[config.mk]
export PLATFORM = asap7
export DESIGN_NAME = eot_gen_cfg_flat
export DESIGN_NICKNAME = d
export VERILOG_FILES = /design/src/rtl/eot_gen_cfg_if.sv /design/src/rtl/eot_gen_cfg.sv /design/src/flat_wrapper.sv
export SDC_FILE = /design/constraint.sdc
export NUM_CORES = 1
export LEC_CHECK = 0
export BUFFER_PORTS_ARGS = -buffer_cell BUFx2_ASAP7_75t_R
export CORE_ASPECT_RATIO = 1.25
export CORE_MARGIN = 1
export CORE_UTILIZATION = 28
export CORNER = BC
export DETAILED_ROUTE_END_ITERATION = 16
export HOLD_SLACK_MARGIN = 12.0
export PLACE_DENSITY = 0.44
export REMOVE_ABC_BUFFERS = 1
export SLEW_MARGIN = 20
export SYNTH_ARGS = -nofsm -noshare
export SYNTH_HDL_FRONTEND = slang
export SYNTH_SLANG_ARGS = --single-unit
[constraint.sdc]
# times in ps, capacitances in fF
create_clock -name clk -period 275 [get_ports clk]
set_input_delay 0 -clock clk [delete_from_list [all_inputs] [get_ports clk]]
set_output_delay 0 -clock clk [all_outputs]
set_load 5 [all_outputs]
[src/rtl/eot_gen_cfg_if.sv]
// eot_gen_cfg_if: config, input-stream and output-stream signals of the
// end-of-transaction tagger.
// The master side drives config and input beats and consumes output beats.
// The slave side is the tagger itself.
// Optional: define EOT_GEN_CHECK_EN to carry the upstream batch-end marker
// din_last alongside each input beat.
interface eot_gen_cfg_if #(
    parameter int W_DATA      = 8,
    parameter int MAX_WIDTH   = 24,
    parameter int MAX_HEIGHT  = 24,
    parameter int MAX_WINDOWS = 1024
);
    localparam int W_X = $clog2(MAX_WIDTH);
    localparam int W_Y = $clog2(MAX_HEIGHT);
    localparam int W_N = $clog2(MAX_WINDOWS);

    // Config handshake
    logic              cfg_valid;
    logic              cfg_ready;
    logic [W_X-1:0]    cfg_width_m1;
    logic [W_Y-1:0]    cfg_height_m1;
    logic [W_N-1:0]    cfg_nwin_m1;

    // Input stream
    logic              din_valid;
    logic              din_ready;
    logic [W_DATA-1:0] din_data;
`ifdef EOT_GEN_CHECK_EN
    logic              din_last;
`endif

    // Output stream
    logic              dout_valid;
    logic              dout_ready;
    logic [W_DATA-1:0] dout_data;
    logic [2:0]        dout_eot;

`ifdef EOT_GEN_CHECK_EN
    modport master (
        output cfg_valid, cfg_width_m1, cfg_height_m1, cfg_nwin_m1,
        input  cfg_ready,
        output din_valid, din_data, din_last,
        input  din_ready,
        input  dout_valid, dout_data, dout_eot,
        output dout_ready
    );

    modport slave (
        input  cfg_valid, cfg_width_m1, cfg_height_m1, cfg_nwin_m1,
        output cfg_ready,
        input  din_valid, din_data, din_last,
        output din_ready,
        output dout_valid, dout_data, dout_eot,
        input  dout_ready
    );
`else
    modport master (
        output cfg_valid, cfg_width_m1, cfg_height_m1, cfg_nwin_m1,
        input  cfg_ready,
        output din_valid, din_data,
        input  din_ready,
        input  dout_valid, dout_data, dout_eot,
        output dout_ready
    );

    modport slave (
        input  cfg_valid, cfg_width_m1, cfg_height_m1, cfg_nwin_m1,
        output cfg_ready,
        input  din_valid, din_data,
        output din_ready,
        output dout_valid, dout_data, dout_eot,
        input  dout_ready
    );
`endif

endinterface

[src/rtl/eot_gen_cfg.sv]
// eot_gen_cfg: runtime-configurable end-of-transaction tagger.
// Passes a beat stream through a one-entry registered output stage.
// Each beat is tagged with a 3-level EOT: [0] row end, [1] window end,
// [2] batch end.
// Window width/height and windows-per-batch are loaded once per batch over
// the config handshake while idle.
// Optional: define EOT_GEN_CHECK_EN to add a din_last input (on the
// interface) and a sticky err output that flags din_last != batch end.
module eot_gen_cfg #(
    parameter int W_DATA      = 8,
    parameter int MAX_WIDTH   = 24,
    parameter int MAX_HEIGHT  = 24,
    parameter int MAX_WINDOWS = 1024
) (
    input  logic         clk,
    input  logic         rst,
    eot_gen_cfg_if.slave bus,
    output logic         busy
`ifdef EOT_GEN_CHECK_EN
    ,
    output logic         err
`endif
);

    localparam int W_X = $clog2(MAX_WIDTH);
    localparam int W_Y = $clog2(MAX_HEIGHT);
    localparam int W_N = $clog2(MAX_WINDOWS);

    typedef enum logic [1:0] {
        IDLE  = 2'd0,
        RUN   = 2'd1,
        DRAIN = 2'd2
    } state_t;

    state_t            state_q, state_d;

    // Batch geometry latched at the config handshake
    logic [W_X-1:0]    width_m1_q,  width_m1_d;
    logic [W_Y-1:0]    height_m1_q, height_m1_d;
    logic [W_N-1:0]    nwin_m1_q,   nwin_m1_d;

    // Position of the next accepted beat inside the batch
    logic [W_X-1:0]    x_q, x_d;
    logic [W_Y-1:0]    y_q, y_d;
    logic [W_N-1:0]    n_q, n_d;

    // One-entry output register
    logic              dout_valid_q, dout_valid_d;
    logic [W_DATA-1:0] dout_data_q,  dout_data_d;
    logic [2:0]        dout_eot_q,   dout_eot_d;

    logic              cfg_ready;
    logic              din_ready;
    logic              cfg_fire;
    logic              din_fire;
    logic              dout_fire;
    logic              e0, e1, e2;

    assign cfg_fire  = bus.cfg_valid & cfg_ready;
    assign din_fire  = bus.din_valid & din_ready;
    assign dout_fire = dout_valid_q & bus.dout_ready;

    // Tags come from the pre-increment counters; each level is gated by the
    // level below so the implication e2 -> e1 -> e0 holds by construction.
    assign e0 = (x_q == width_m1_q);
    assign e1 = e0 & (y_q == height_m1_q);
    assign e2 = e1 & (n_q == nwin_m1_q);

    // FSM state register
    always_ff @(posedge clk or posedge rst) begin
        // NOTE: clocked state uses non-blocking assignments so every register
        // samples the pre-edge values of its peers regardless of block order.
        if (rst) begin
            state_q <= IDLE;
        end else begin
            state_q <= state_d;
        end
    end

    // FSM next-state: config starts a batch, the batch-end beat starts the
    // drain, and the drain ends when that beat leaves the output register.
    always_comb begin
        // NOTE: the default assignment first keeps every path assigned, so no
        // latch is inferred when a branch leaves the state unchanged.
        state_d = state_q;
        unique case (state_q)
            IDLE:    if (cfg_fire)        state_d = RUN;
            RUN:     if (din_fire && e2)  state_d = DRAIN;
            DRAIN:   if (dout_fire)       state_d = IDLE;
            default:                      state_d = IDLE;
        endcase
    end

    // FSM outputs: handshake readies and the busy status
    always_comb begin
        cfg_ready = 1'b0;
        din_ready = 1'b0;
        busy      = 1'b0;
        unique case (state_q)
            IDLE: begin
                cfg_ready = 1'b1;
            end
            RUN: begin
                // Accept whenever the output slot is empty or emptying now,
                // which gives one beat per cycle with no bubbles.
                din_ready = !dout_valid_q || bus.dout_ready;
                busy      = 1'b1;
            end
            DRAIN: begin
                busy      = 1'b1;
            end
            default: begin
                cfg_ready = 1'b0;
            end
        endcase
    end

    assign bus.cfg_ready = cfg_ready;
    assign bus.din_ready = din_ready;

    // Config next-state: capture geometry only on the config handshake
    always_comb begin
        width_m1_d  = width_m1_q;
        height_m1_d = height_m1_q;
        nwin_m1_d   = nwin_m1_q;
        if (cfg_fire) begin
            width_m1_d  = bus.cfg_width_m1;
            height_m1_d = bus.cfg_height_m1;
            nwin_m1_d   = bus.cfg_nwin_m1;
        end
    end

    // Config registers
    always_ff @(posedge clk or posedge rst) begin
        if (rst) begin
            width_m1_q  <= '0;
            height_m1_q <= '0;
            nwin_m1_q   <= '0;
        end else begin
            width_m1_q  <= width_m1_d;
            height_m1_q <= height_m1_d;
            nwin_m1_q   <= nwin_m1_d;
        end
    end

    // Counter next-state: cleared per batch, nested wrap on each accepted beat
    always_comb begin
        x_d = x_q;
        y_d = y_q;
        n_d = n_q;
        if (cfg_fire) begin
            x_d = '0;
            y_d = '0;
            n_d = '0;
        end else if (din_fire) begin
            x_d = e0 ? '0 : x_q + W_X'(1);
            if (e0) begin
                y_d = e1 ? '0 : y_q + W_Y'(1);
            end
            if (e1) begin
                n_d = e2 ? '0 : n_q + W_N'(1);
            end
        end
    end

    // Position counters
    always_ff @(posedge clk or posedge rst) begin
        if (rst) begin
            x_q <= '0;
            y_q <= '0;
            n_q <= '0;
        end else begin
            x_q <= x_d;
            y_q <= y_d;
            n_q <= n_d;
        end
    end

    // Output register next-state: a new beat overwrites the slot (also when
    // the old beat drains in the same cycle); otherwise data and tags hold
    // and only the valid flag drops once the beat is taken.
    always_comb begin
        dout_valid_d = dout_valid_q;
        dout_data_d  = dout_data_q;
        dout_eot_d   = dout_eot_q;
        if (din_fire) begin
            dout_valid_d = 1'b1;
            dout_data_d  = bus.din_data;
            dout_eot_d   = {e2, e1, e0};
        end else if (dout_fire) begin
            dout_valid_d = 1'b0;
        end
    end

    // Output register; reset clears it immediately, discarding any held beat
    always_ff @(posedge clk or posedge rst) begin
        if (rst) begin
            dout_valid_q <= 1'b0;
            dout_data_q  <= '0;
            dout_eot_q   <= '0;
        end else begin
            dout_valid_q <= dout_valid_d;
            dout_data_q  <= dout_data_d;
            dout_eot_q   <= dout_eot_d;
        end
    end

    assign bus.dout_valid = dout_valid_q;
    assign bus.dout_data  = dout_data_q;
    assign bus.dout_eot   = dout_eot_q;

`ifdef EOT_GEN_CHECK_EN
    logic err_q, err_d;

    // Check next-state: a new batch clears the flag, any beat whose upstream
    // marker disagrees with the computed batch end sets it until then.
    always_comb begin
        err_d = err_q;
        if (cfg_fire) begin
            err_d = 1'b0;
        end else if (din_fire && (bus.din_last != e2)) begin
            err_d = 1'b1;
        end
    end

    // Sticky mismatch flag
    always_ff @(posedge clk or posedge rst) begin
        if (rst) begin
            err_q <= 1'b0;
        end else begin
            err_q <= err_d;
        end
    end

    assign err = err_q;
`endif

endmodule

[src/flat_wrapper.sv]
// flat-port wrapper written by rule: the top's interface ports become plain ports
module eot_gen_cfg_flat 
#(
    parameter int W_DATA      = 8,
    parameter int MAX_WIDTH   = 24,
    parameter int MAX_HEIGHT  = 24,
    parameter int MAX_WINDOWS = 1024
)
  (clk, rst, busy, bus_cfg_valid, bus_cfg_width_m1, bus_cfg_height_m1, bus_cfg_nwin_m1, bus_cfg_ready, bus_din_valid, bus_din_data, bus_din_ready, bus_dout_valid, bus_dout_data, bus_dout_eot, bus_dout_ready);
  eot_gen_cfg_if #(.W_DATA(W_DATA), .MAX_WIDTH(MAX_WIDTH), .MAX_HEIGHT(MAX_HEIGHT), .MAX_WINDOWS(MAX_WINDOWS)) bus_i ();
  input  logic clk;
  input  logic rst;
  output logic busy;
  input wire logic [$bits(bus_i.cfg_valid)-1:0] bus_cfg_valid;
  input wire logic [$bits(bus_i.cfg_width_m1)-1:0] bus_cfg_width_m1;
  input wire logic [$bits(bus_i.cfg_height_m1)-1:0] bus_cfg_height_m1;
  input wire logic [$bits(bus_i.cfg_nwin_m1)-1:0] bus_cfg_nwin_m1;
  output wire logic [$bits(bus_i.cfg_ready)-1:0] bus_cfg_ready;
  input wire logic [$bits(bus_i.din_valid)-1:0] bus_din_valid;
  input wire logic [$bits(bus_i.din_data)-1:0] bus_din_data;
  output wire logic [$bits(bus_i.din_ready)-1:0] bus_din_ready;
  output wire logic [$bits(bus_i.dout_valid)-1:0] bus_dout_valid;
  output wire logic [$bits(bus_i.dout_data)-1:0] bus_dout_data;
  output wire logic [$bits(bus_i.dout_eot)-1:0] bus_dout_eot;
  input wire logic [$bits(bus_i.dout_ready)-1:0] bus_dout_ready;
  assign bus_i.cfg_valid = bus_cfg_valid;
  assign bus_i.cfg_width_m1 = bus_cfg_width_m1;
  assign bus_i.cfg_height_m1 = bus_cfg_height_m1;
  assign bus_i.cfg_nwin_m1 = bus_cfg_nwin_m1;
  assign bus_cfg_ready = bus_i.cfg_ready;
  assign bus_i.din_valid = bus_din_valid;
  assign bus_i.din_data = bus_din_data;
  assign bus_din_ready = bus_i.din_ready;
  assign bus_dout_valid = bus_i.dout_valid;
  assign bus_dout_data = bus_i.dout_data;
  assign bus_dout_eot = bus_i.dout_eot;
  assign bus_i.dout_ready = bus_dout_ready;
  eot_gen_cfg #(.W_DATA(W_DATA), .MAX_WIDTH(MAX_WIDTH), .MAX_HEIGHT(MAX_HEIGHT), .MAX_WINDOWS(MAX_WINDOWS)) u_core (.clk(clk), .rst(rst), .bus(bus_i), .busy(busy));
endmodule
==> flow_summary.json, run 1 <==
{
  "hold_class": "in2reg",
  "synth_comb_area_leader": "simple AND/OR/NAND/NOR gates",
  "cp_data_arrival_time_ps": 291,
  "synth_xor_xnor_area_share": 0.0706,
  "route.vias.total": 3229,
  "avgRoutedWirePerCell_um": 1.48,
  "dp_hpwl_um": 603,
  "core-area_um2": 143,
  "antennaDiodeCount": 0,
  "final_area_um2": 59.6,
  "grt_pass1_vias": 2983,
  "postCtsSetupBuffers": 0,
  "area.sequential_um2": 20.5,
  "grt_max_degree": 55,
  "holdPathEnd": "u_core.x_q[4]",
  "h-tree-depth": 2,
  "slew_viol_final": 0,
  "final_util": 0.417,
  "synthFlopType": "DFFASRHQNx1",
  "regToRegStartpoint": "u_core.x_q[3]",
  "cts.repair.resized": 0,
  "fmax_mhz": 3980,
  "cts_sinks": 54,
  "clock_latency_ps": 44,
  "relSlewSlack": 0.609,
  "ios": 48,
  "rsz0062_at_grt": "no",
  "drive_gt1_frac": 0.534,
  "cts-buffers-inserted": 5,
  "crit_fanout": 13,
  "worst_setup_path_start_kind": "flip-flop",
  "postPlaceCellArea_um2": 49.6,
  "fin_worst_skew_ps": 2.61,
  "viasPerCell": 5.38,
  "peakVddDrop_mv": 4.09,
  "min_period_over_period": 0.913,
  "p_leak_uw": 0.0311,
  "wl_um": 887,
  "yosys.area_share.simple": 0.185,
  "yosysWarnings": 1,
  "fillers": 756,
  "ant_nets": 0,
  "synthesis.area_um2": 41.3,
  "rr_endpoint": "u_core.n_q[5]",
  "gp_congestion": 0.495,
  "cp-end-kind": "flip-flop",
  "synth-compound-area-share": 0.185,
  "tns_ps": 0,
  "tightest_slew_ps": 125,
  "grt.total_usage": 0.0541,
  "cts_hold_buffers": 102,
  "power.total_uw": 872,
  "clk_path_buf_depth": 2,
  "cts_tree": "done",
  "drc": 0,
  "die_x_um": 12.9,
  "critPathKind": "reg2reg",
  "worstHoldPathCells": 4,
  "synth_fa_ha_area_frac": 0,
  "setup_violations": 0,
  "drtPass1Iterations": 4,
  "synth.avg_cell_area_um2": 0.151,
  "yosys_register_bits": 54,
  "status": "complete, no violations",
  "first_iter_violations": 42,
  "die_h_um": 15.6,
  "r2r_cells": 6,
  "holdCritStartpoint": "bus_cfg_valid",
  "nets": 534,
  "dp.cells": 468,
  "grt-ovfl-total": 0,
  "synthToLayoutAreaGrowth_pct": 44.5,
  "fin_cells": 600,
  "syn_inst": 274,
  "ys_seq_area_frac": 0.496,
  "finalCriticalPeriod_ps": 251,
  "port_buffers": 47,
  "hold_violations": 0,
  "multiInputGateArea_um2": 18.2,
  "cts_root_buf": "BUFx4",
  "worst-r2r-setup-slack_ps": 24,
  "synth-async-reset-ratio": 1.00,
  "fp.dieArea_um2": 200,
  "power_density_nw_per_um2": 14600,
  "cts.clk_slew.worst_paths_ps": 22,
  "synth_cell_types": 31,
  "drv_cap": 0,
  "cp_data_required_time_ps": 315,
  "initial_core_util": 0.289,
  "grt_pass1_wl_um": 1400,
  "fp-row-count": 49
}
[cell usage after synthesis, types with 2 or more instances]
cell	instances	area (um^2)
DFFASRHQNx1	54	20.5
INVx1	37	1.62
OA21x2	31	3.16
NAND2x1	22	1.92
AO21x1	15	1.31
XOR2x2	15	2.41
OR2x2	13	1.14
OAI21x1	11	1.28
AND2x2	10	0.875
AND3x1	10	0.875
BUFx2	8	0.583
NOR2x1	7	0.612
OR3x1	6	0.525
OA211x2	5	0.583
OR4x1	5	0.510
AO221x1	4	0.583
OR4x2	3	0.350
AND5x1	2	0.233
AO22x1	2	0.262
OR5x1	2	0.233
XOR2x1	2	0.350
[through the flow]
stage                     setup slack (ps)  hold slack (ps)
after floorplan                      -24.3             4.88
after global placement                28.4             16.4
after detailed placement              27.7             16.4
after CTS                             24.5            -7.54
after global routing                  17.3             12.7
final                                 23.9             11.3
[state kept, by name, summed over array words and instances (netlist names)]
name and cells:
u_core.n_q 10, u_core.height_m1_q 5, u_core.width_m1_q 5, u_core.nwin_m1_q 10, u_core.y_q 5, u_core.state_q 2, u_core.bus.dout_eot 3, u_core.x_q 5
u_core.bus.dout_valid 1, u_core.bus.dout_data 8
[final cells by class]
type	instances	share of cell area
well taps	98	0.0479
tie cells	54	0.0396
clock buffers	8	0.0174
repair buffers	178	0.219
multi-input cells	171	0.305
inverters	37	0.0271
flip-flops and latches	54	0.343
[metal layers]
layer,track usage,wire length [um]
M7,0,0
M6,0,0
M5,0.0161,26
M4,0.0166,58
M3,0.110,434
M2,0.121,369
[critical path: stages (launching register included)]
cell and delay (ps):
DFFASRHQNx1 53, XOR2x1 23, AO221x1 28, OR4x2 51, OR4x2 45, AND2x4 21
OA211x2 26
[cells in the final DEF (no fill, tap or decap), types with 2 or more instances in the layout]
cell type and n:
OA211x2 5, NOR2x1 7, AND5x1 2, AO221x1 4, INVx1 37, OR5x1 2, BUFx4 5, AND3x1 10
AO22x1 2, OR4x2 3, TIEHIx1 54, BUFx8 3, OR4x1 5, BUFx2 171, DFFASRHQNx1 54, XOR2x2 15
OAI21x1 11, AO21x1 15, OA21x2 31, OR3x1 6, OR2x2 13, AND2x2 10, NAND2x1 22, BUFx3 7
XOR2x1 2
[kinds of logic after synthesis]
family | after synthesis
XOR/XNOR | 18
other | 1
buffers and inverters | 48
flip-flops | 54
AND/OR/NAND/NOR | 83
AO/OA/AOI/OAI | 70
[how the worst max path moves through the flow]
stage	startpoint	end	slack [ps]	depth (start not counted)
2_1_floorplan	u_core.state_q[1]	u_core.n_q[9]	-24	5
3_3_place_gp	u_core.x_q[3]	u_core.n_q[2]	28	6
3_5_place_dp	u_core.x_q[3]	u_core.n_q[2]	28	6
4_1_cts	u_core.x_q[3]	u_core.n_q[5]	24	6
5_1_grt	u_core.x_q[3]	u_core.n_q[3]	17	6
6_report	u_core.x_q[3]	u_core.n_q[5]	24	6
[report_power, final]
part           switching (uW)  internal (uW)
Combinational             122            200
Sequential               52.9            312
Clock                    92.5           92.9
Total                     267            604
(Power assumes the default switching activity.)
==> inputs of run 2 (changes only) <==
--- a/config.mk
+++ b/config.mk
@@ -8,11 +8,11 @@
 export BUFFER_PORTS_ARGS = -buffer_cell BUFx2_ASAP7_75t_R
 export CORE_ASPECT_RATIO = 1.25
 export CORE_MARGIN = 1
-export CORE_UTILIZATION = 28
+export CORE_UTILIZATION = 50
 export CORNER = BC
 export DETAILED_ROUTE_END_ITERATION = 16
 export HOLD_SLACK_MARGIN = 12.0
-export PLACE_DENSITY = 0.44
+export PLACE_DENSITY = 0.7
 export REMOVE_ABC_BUFFERS = 1
 export SLEW_MARGIN = 20
 export SYNTH_ARGS = -nofsm -noshare
==> run 2 against run 1 <==
Worst hold slack lost 1.1 ps. Maximum frequency grew 1.8%. Critical endpoint is now u_core.y_q[3]. Sequential power grew 1%. Highest routed layer unchanged.
==> flow_summary.json, run 2 (synthesis gave the netlist of run 1 again) <==
{
  "fin_cells": 575,
  "route.vias.total": 3317,
  "cts-buffers-inserted": 5,
  "viasPerCell": 5.77,
  "hold_class": "in2async",
  "mostFrequentLayoutCells": "BUFx2, DFFASRHQNx1, TIEHIx1",
  "wl_m2_um": 310,
  "layout_commonest_cell": "BUFx2",
  "cp_num_buf_inv": 1,
  "cp-end-kind": "flip-flop",
  "grt_pass1_wl_um": 1390,
  "status": "complete, no violations",
  "die_x_um": 10.1,
  "dp_hpwl_um": 539,
  "fillers": 402,
  "dp.cells": 443,
  "postCtsSetupBuffers": 0,
  "fmax_mhz": 4050,
  "first_iter_violations": 29,
  "postPlaceCellArea_um2": 48.8,
  "avgRoutedWirePerCell_um": 1.51,
  "topRoutingLayerUsed": "M5",
  "clk_path_buf_depth": 2,
  "relSlewSlack": 0.609,
  "worst_setup_path_start_kind": "flip-flop",
  "core-area_um2": 80.9,
  "nets": 533,
  "port_buffers": 47,
  "clock_latency_ps": 43,
  "cts_root_buf": "BUFx2",
  "cpMaxStageDelayCell": "DFFASRHQNx1",
  "ios": 48,
  "initial_core_util": 0.510,
  "drive_gt1_frac": 0.533,
  "slew_viol_final": 0,
  "fin_worst_skew_ps": 4.59,
  "cpLargestDelayFamily": "flip-flops",
  "h-tree-depth": 2,
  "grt_max_degree": 55,
  "cp_data_arrival_time_ps": 277,
  "finalCriticalPeriod_ps": 247,
  "hold_violations": 0,
  "grt-ovfl-total": 0,
  "grt.total_usage": 0.0857,
  "cts.clk_slew.worst_paths_ps": 34,
  "synthToLayoutAreaGrowth_pct": 42.2,
  "cts_sinks": 54,
  "power_density_nw_per_um2": 14500,
  "gp_congestion": 0.575,
  "rsz0062_at_grt": "no",
  "dr_wl_m3_um": 465,
  "p_leak_uw": 0.0310,
  "fp.dieArea_um2": 123,
  "worstPathCellList": "XOR2x1 -> AO221x1 -> OR4x2 -> BUFx3 -> AO21x1 -> XOR2x2 -> AND2x2",
  "crit_fanout": 8,
  "grt_pass1_vias": 3171,
  "wl_um": 866,
  "power.total_uw": 850,
  "cp_slowest_stage_delay_ps": 56,
  "peakVddDrop_mv": 3.95,
  "antennaDiodeCount": 0,
  "cp_data_required_time_ps": 306,
  "hold_ws_ps": 10.2,
  "fp-row-count": 37,
  "cts_tree": "done",
  "drc": 0,
  "wl_m4_um": 76,
  "final_util": 0.726,
  "drv_cap": 0,
  "final_area_um2": 58.7,
  "die_h_um": 12.2,
  "critPathKind": "reg2reg",
  "drtPass1Iterations": 4,
  "min_period_over_period": 0.897,
  "tightest_slew_ps": 125,
  "setup_violations": 0,
  "ant_nets": 0
}
==> run 2: changes by cell type in the layout (fill, tap and decap cells not counted) <==
cell | before | now
BUFx12 | 0 | 1
BUFx3 | 7 | 5
BUFx4 | 5 | 0
BUFx6f | 0 | 1
BUFx8 | 3 | 1
BUFx2 | 171 | 177
==> run 2: layout make-up <==
cell class | instances | area [um^2] | area share
Timing Repair Buffer | 177 | 13.0 | 0.222
Clock buffer | 8 | 0.846 | 0.0144
Tap cell | 74 | 2.16 | 0.0368
Inverter | 37 | 1.62 | 0.0276
Multi-Input combinational cell | 171 | 18.2 | 0.310
Sequential cell | 54 | 20.5 | 0.349
Tie cell | 54 | 2.36 | 0.0402
==> run 2: final timing paths <==
| check | cells after the start | slack, ps | start | endpoint |
|---|---|---|---|---|
| worst max-delay path | 7 | 28 | u_core.x_q[3] | u_core.y_q[3] |
| worst min-delay path | 5 | 10 | rst | u_core.height_m1_q[3] |
| worst max register to register | 7 | 28 | u_core.x_q[3] | u_core.y_q[3] |
| worst min register to register | 1 | 39 | u_core.bus.dout_eot[2] | u_core.bus.dout_eot[2] |
| max in group asynchronous | 5 | 231 | rst | u_core.nwin_m1_q[5] |
| min in group clk | 7 | 13 | bus_dout_ready | u_core.state_q[1] |
==> run 2: per-stage QoR <==
stage	setup TNS (ps)	worst slack (ps)
floorplan	-137	-24.3
global placement	0	37.1
detailed placement	0	34.6
CTS	0	29.2
global route	0	22.8
finish	0	28.3
==> run 2: routing by layer <==
layer,vias to the layer above,GRT usage
M7,-,0
M6,0,0
M5,0,0.0213
M4,20,0.0256
M3,174,0.189
M2,1822,0.180
M1,1301,-
==> run 2: where the power goes <==
| group | switching, uW | leakage [uW] | internal [uW] |
|---|---|---|---|
| registers | 56.1 | 0.00625 | 312 |
| logic | 121 | 0.0241 | 198 |
| clock network | 92.4 | 0.000641 | 70.7 |
==> run 2: worst register-to-register path: stages (launching register included) <==
cell	delay (ps)
DFFASRHQNx1	56
XOR2x1	23
AO221x1	28
OR4x2	42
BUFx3	23
AO21x1	24
XOR2x2	27
AND2x2	14
==> run 2: repair_timing <==
item | 4_1_cts | 5_1_grt
endpoints found under the setup margin | 0 | 0
resized for setup | 0 | 0
hold buffers | 102 | 22
hold endpoints to repair | 89 | 74
==> inputs of run 3 (changes only) <==
--- a/config.mk
+++ b/config.mk
@@ -5,6 +5,7 @@
 export SDC_FILE = /design/constraint.sdc
 export NUM_CORES = 1
 export LEC_CHECK = 0
+export ABC_AREA = 1
 export BUFFER_PORTS_ARGS = -buffer_cell BUFx2_ASAP7_75t_R
 export CORE_ASPECT_RATIO = 1.25
 export CORE_MARGIN = 1
@@ -12,7 +13,7 @@
 export CORNER = BC
 export DETAILED_ROUTE_END_ITERATION = 16
 export HOLD_SLACK_MARGIN = 12.0
-export PLACE_DENSITY = 0.7
+export PLACE_DENSITY = 0.69
 export REMOVE_ABC_BUFFERS = 1
 export SLEW_MARGIN = 20
 export SYNTH_ARGS = -nofsm -noshare
==> run 3 against run 2 <==
Synthesized area grew 9.7%. Via count decreased by 3.6%. Combinational power increased by 150%. Die area increased by 7.9%. Worst hold slack lost 0.70 ps. Final area up 6.2%. Critical path depth increased by 1. Register-to-register slack improved by 15 ps. Critical path type unchanged. Critical endpoint is now u_core.n_q[0].
==> flow_summary.json, run 3 <==
{
  "cp_slowest_stage_delay_ps": 63,
  "route.vias.total": 3199,
  "synthesis.area_um2": 45.3,
  "worstSetupPathDepth": 8,
  "r2r_cells": 8,
  "critPathKind": "reg2reg",
  "slew_viol_final": 0,
  "dp.cells": 468,
  "setup_violations": 0,
  "fp.dieArea_um2": 133,
  "cts_root_buf": "BUFx2",
  "synth.avg_cell_area_um2": 0.152,
  "cts-buffers-inserted": 5,
  "tightest_slew_ps": 137,
  "synth-async-reset-ratio": 1.00,
  "cts_sinks": 54,
  "worstPathCellList": "NAND2x2 -> NOR2x1 -> NAND2x2 -> NOR2x2 -> AOI21x1 -> BUFx6f -> NAND2x2 -> OAI21x1",
  "power_density_nw_per_um2": 23000,
  "cts.clk_slew.worst_paths_ps": 32,
  "synth_most_common_cell": "DFFASRHQNx1",
  "drtPass1Iterations": 3,
  "clock_latency_ps": 42,
  "worst-r2r-setup-slack_ps": 44,
  "dp_hpwl_um": 501,
  "ios": 48,
  "antennaDiodeCount": 0,
  "nets": 555,
  "cp_num_buf_inv": 1,
  "grt.total_usage": 0.0763,
  "hold_class": "in2async",
  "cts_tree": "done",
  "rsz0062_at_grt": "no",
  "h-tree-depth": 2,
  "worst_slack_ps": 43.7,
  "peakVddDrop_mv": 7.47,
  "syn_inst": 297,
  "synthTopCellsByArea": "DFFASRHQNx1, XOR2x2, NOR2x1",
  "drive_gt1_frac": 0.466,
  "drv_cap": 0,
  "cp_data_arrival_time_ps": 259,
  "postPlaceCellArea_um2": 52.7,
  "p_leak_uw": 0.0319,
  "cp-end-kind": "flip-flop",
  "ys_seq_area_frac": 0.452,
  "first_iter_violations": 40,
  "grt_pass1_vias": 3144,
  "synth_top_area_frac": 0.452,
  "clk_path_buf_depth": 2,
  "die_h_um": 12.6,
  "worst_setup_path_start_kind": "flip-flop",
  "synthToLayoutAreaGrowth_pct": 37.7,
  "grt_pass1_wl_um": 1340,
  "relSlewSlack": 0.571,
  "min_period_over_period": 0.841,
  "status": "complete, no violations",
  "final_area_um2": 62.4,
  "postCtsSetupBuffers": 0,
  "hold_violations": 0,
  "fp-row-count": 39,
  "grt_max_degree": 55,
  "avgRoutedWirePerCell_um": 1.33,
  "synth_top_cell_by_area": "DFFASRHQNx1",
  "grt-ovfl-total": 0,
  "cp_data_required_time_ps": 303,
  "port_buffers": 47,
  "synth_common_cells": "DFFASRHQNx1, NOR2x1, AO21x1",
  "core-area_um2": 89.3,
  "drc": 0,
  "fin_cells": 600,
  "fmax_mhz": 4320,
  "synthFlopType": "DFFASRHQNx1",
  "finalCriticalPeriod_ps": 231,
  "ant_nets": 0,
  "pre_cts_slack_ps": 53.3,
  "cpLargestDelayFamily": "simple AND/OR/NAND/NOR gates",
  "synth_cell_types": 26,
  "gp_congestion": 0.530,
  "layout_commonest_cell": "BUFx2",
  "yosys_register_bits": 54,
  "mostFrequentLayoutCells": "BUFx2, DFFASRHQNx1, TIEHIx1",
  "die_x_um": 10.5,
  "crit_fanout": 20,
  "initial_core_util": 0.507,
  "cpMaxStageDelayCell": "DFFASRHQNx1",
  "cp_common_cell": "NAND2x2",
  "yosysWarnings": 1,
  "fin_worst_skew_ps": 4.62,
  "wl_um": 797,
  "viasPerCell": 5.33
}
run 3: what timing repair did:
action / in CTS / in global routing
hold buffers: 101 / 24
gates resized for setup: 0 / 0
hold endpoints to repair: 88 / 22
setup endpoints to repair: 0 / 0
run 3: worst register-to-register path: stages (launching register included):
cell         delay [ps]
DFFASRHQNx1          63
NAND2x2              20
NOR2x1               17
NAND2x2              30
NOR2x2               23
AOI21x1              13
BUFx6f               29
NAND2x2              17
OAI21x1               7
run 3: final timing paths:
check / startpoint / end
worst max-delay path: u_core.state_q[1] / u_core.n_q[0]
worst min-delay path: rst / u_core.bus.dout_data[7]
worst max register to register: u_core.state_q[1] / u_core.n_q[0]
worst min register to register: u_core.x_q[3] / u_core.x_q[3]
max in group asynchronous: rst / u_core.y_q[2]
min in group clk: bus_cfg_height_m1[3] / u_core.height_m1_q[3]
run 3: where the power goes:
part	internal (uW)	switching, uW
clock	34.1	86.3
combinational	440	344
sequential	417	115
run 3: metal layers:
layer	up-vias	wire, um	share of wire	GRT usage
M7	-	0	0	0
M6	0	0	0	0
M5	0	26	0.033	0.0282
M4	31	52	0.065	0.0245
M3	129	424	0.53	0.163
M2	1723	293	0.37	0.157
M1	1316	-	-	-
run 3: final cells by class:
| type | instances | area [um^2] |
|---|---|---|
| Fill cell | 473 | 26.9 |
| Multi-Input combinational cell | 199 | 22.3 |
| Sequential cell | 54 | 20.5 |
| Timing Repair Buffer | 177 | 13.0 |
| Tie cell | 54 | 2.36 |
| Tap cell | 78 | 2.27 |
| Inverter | 31 | 1.43 |
| Clock buffer | 7 | 0.510 |
run 3: metrics by stage:
stage | utilization | setup TNS [ps] | power, uW | hold WS, ps
after floorplan | - | -1014 | 1140 | 2.30
after global placement | 0.591 | 0 | 1210 | 14.8
after detailed placement | 0.591 | 0 | 1220 | 14.9
after CTS | 0.679 | 0 | 1430 | -4.04
after global routing | 0.699 | 0 | 1490 | 12.0
final | 0.699 | 0 | 1440 | 9.53
run 3: cell families (layout without fill, tap and decap cells):
group                  after synthesis  count (layout)  share of synthesized area
AND/OR/NAND/NOR                    105             105                      0.238
other                                1              54                   0.000966
flip-flops                          54              54                      0.452
buffers and inverters               43             215                     0.0551
AO/OA/AOI/OAI                       59              59                      0.129
XOR/XNOR                            35              35                      0.125
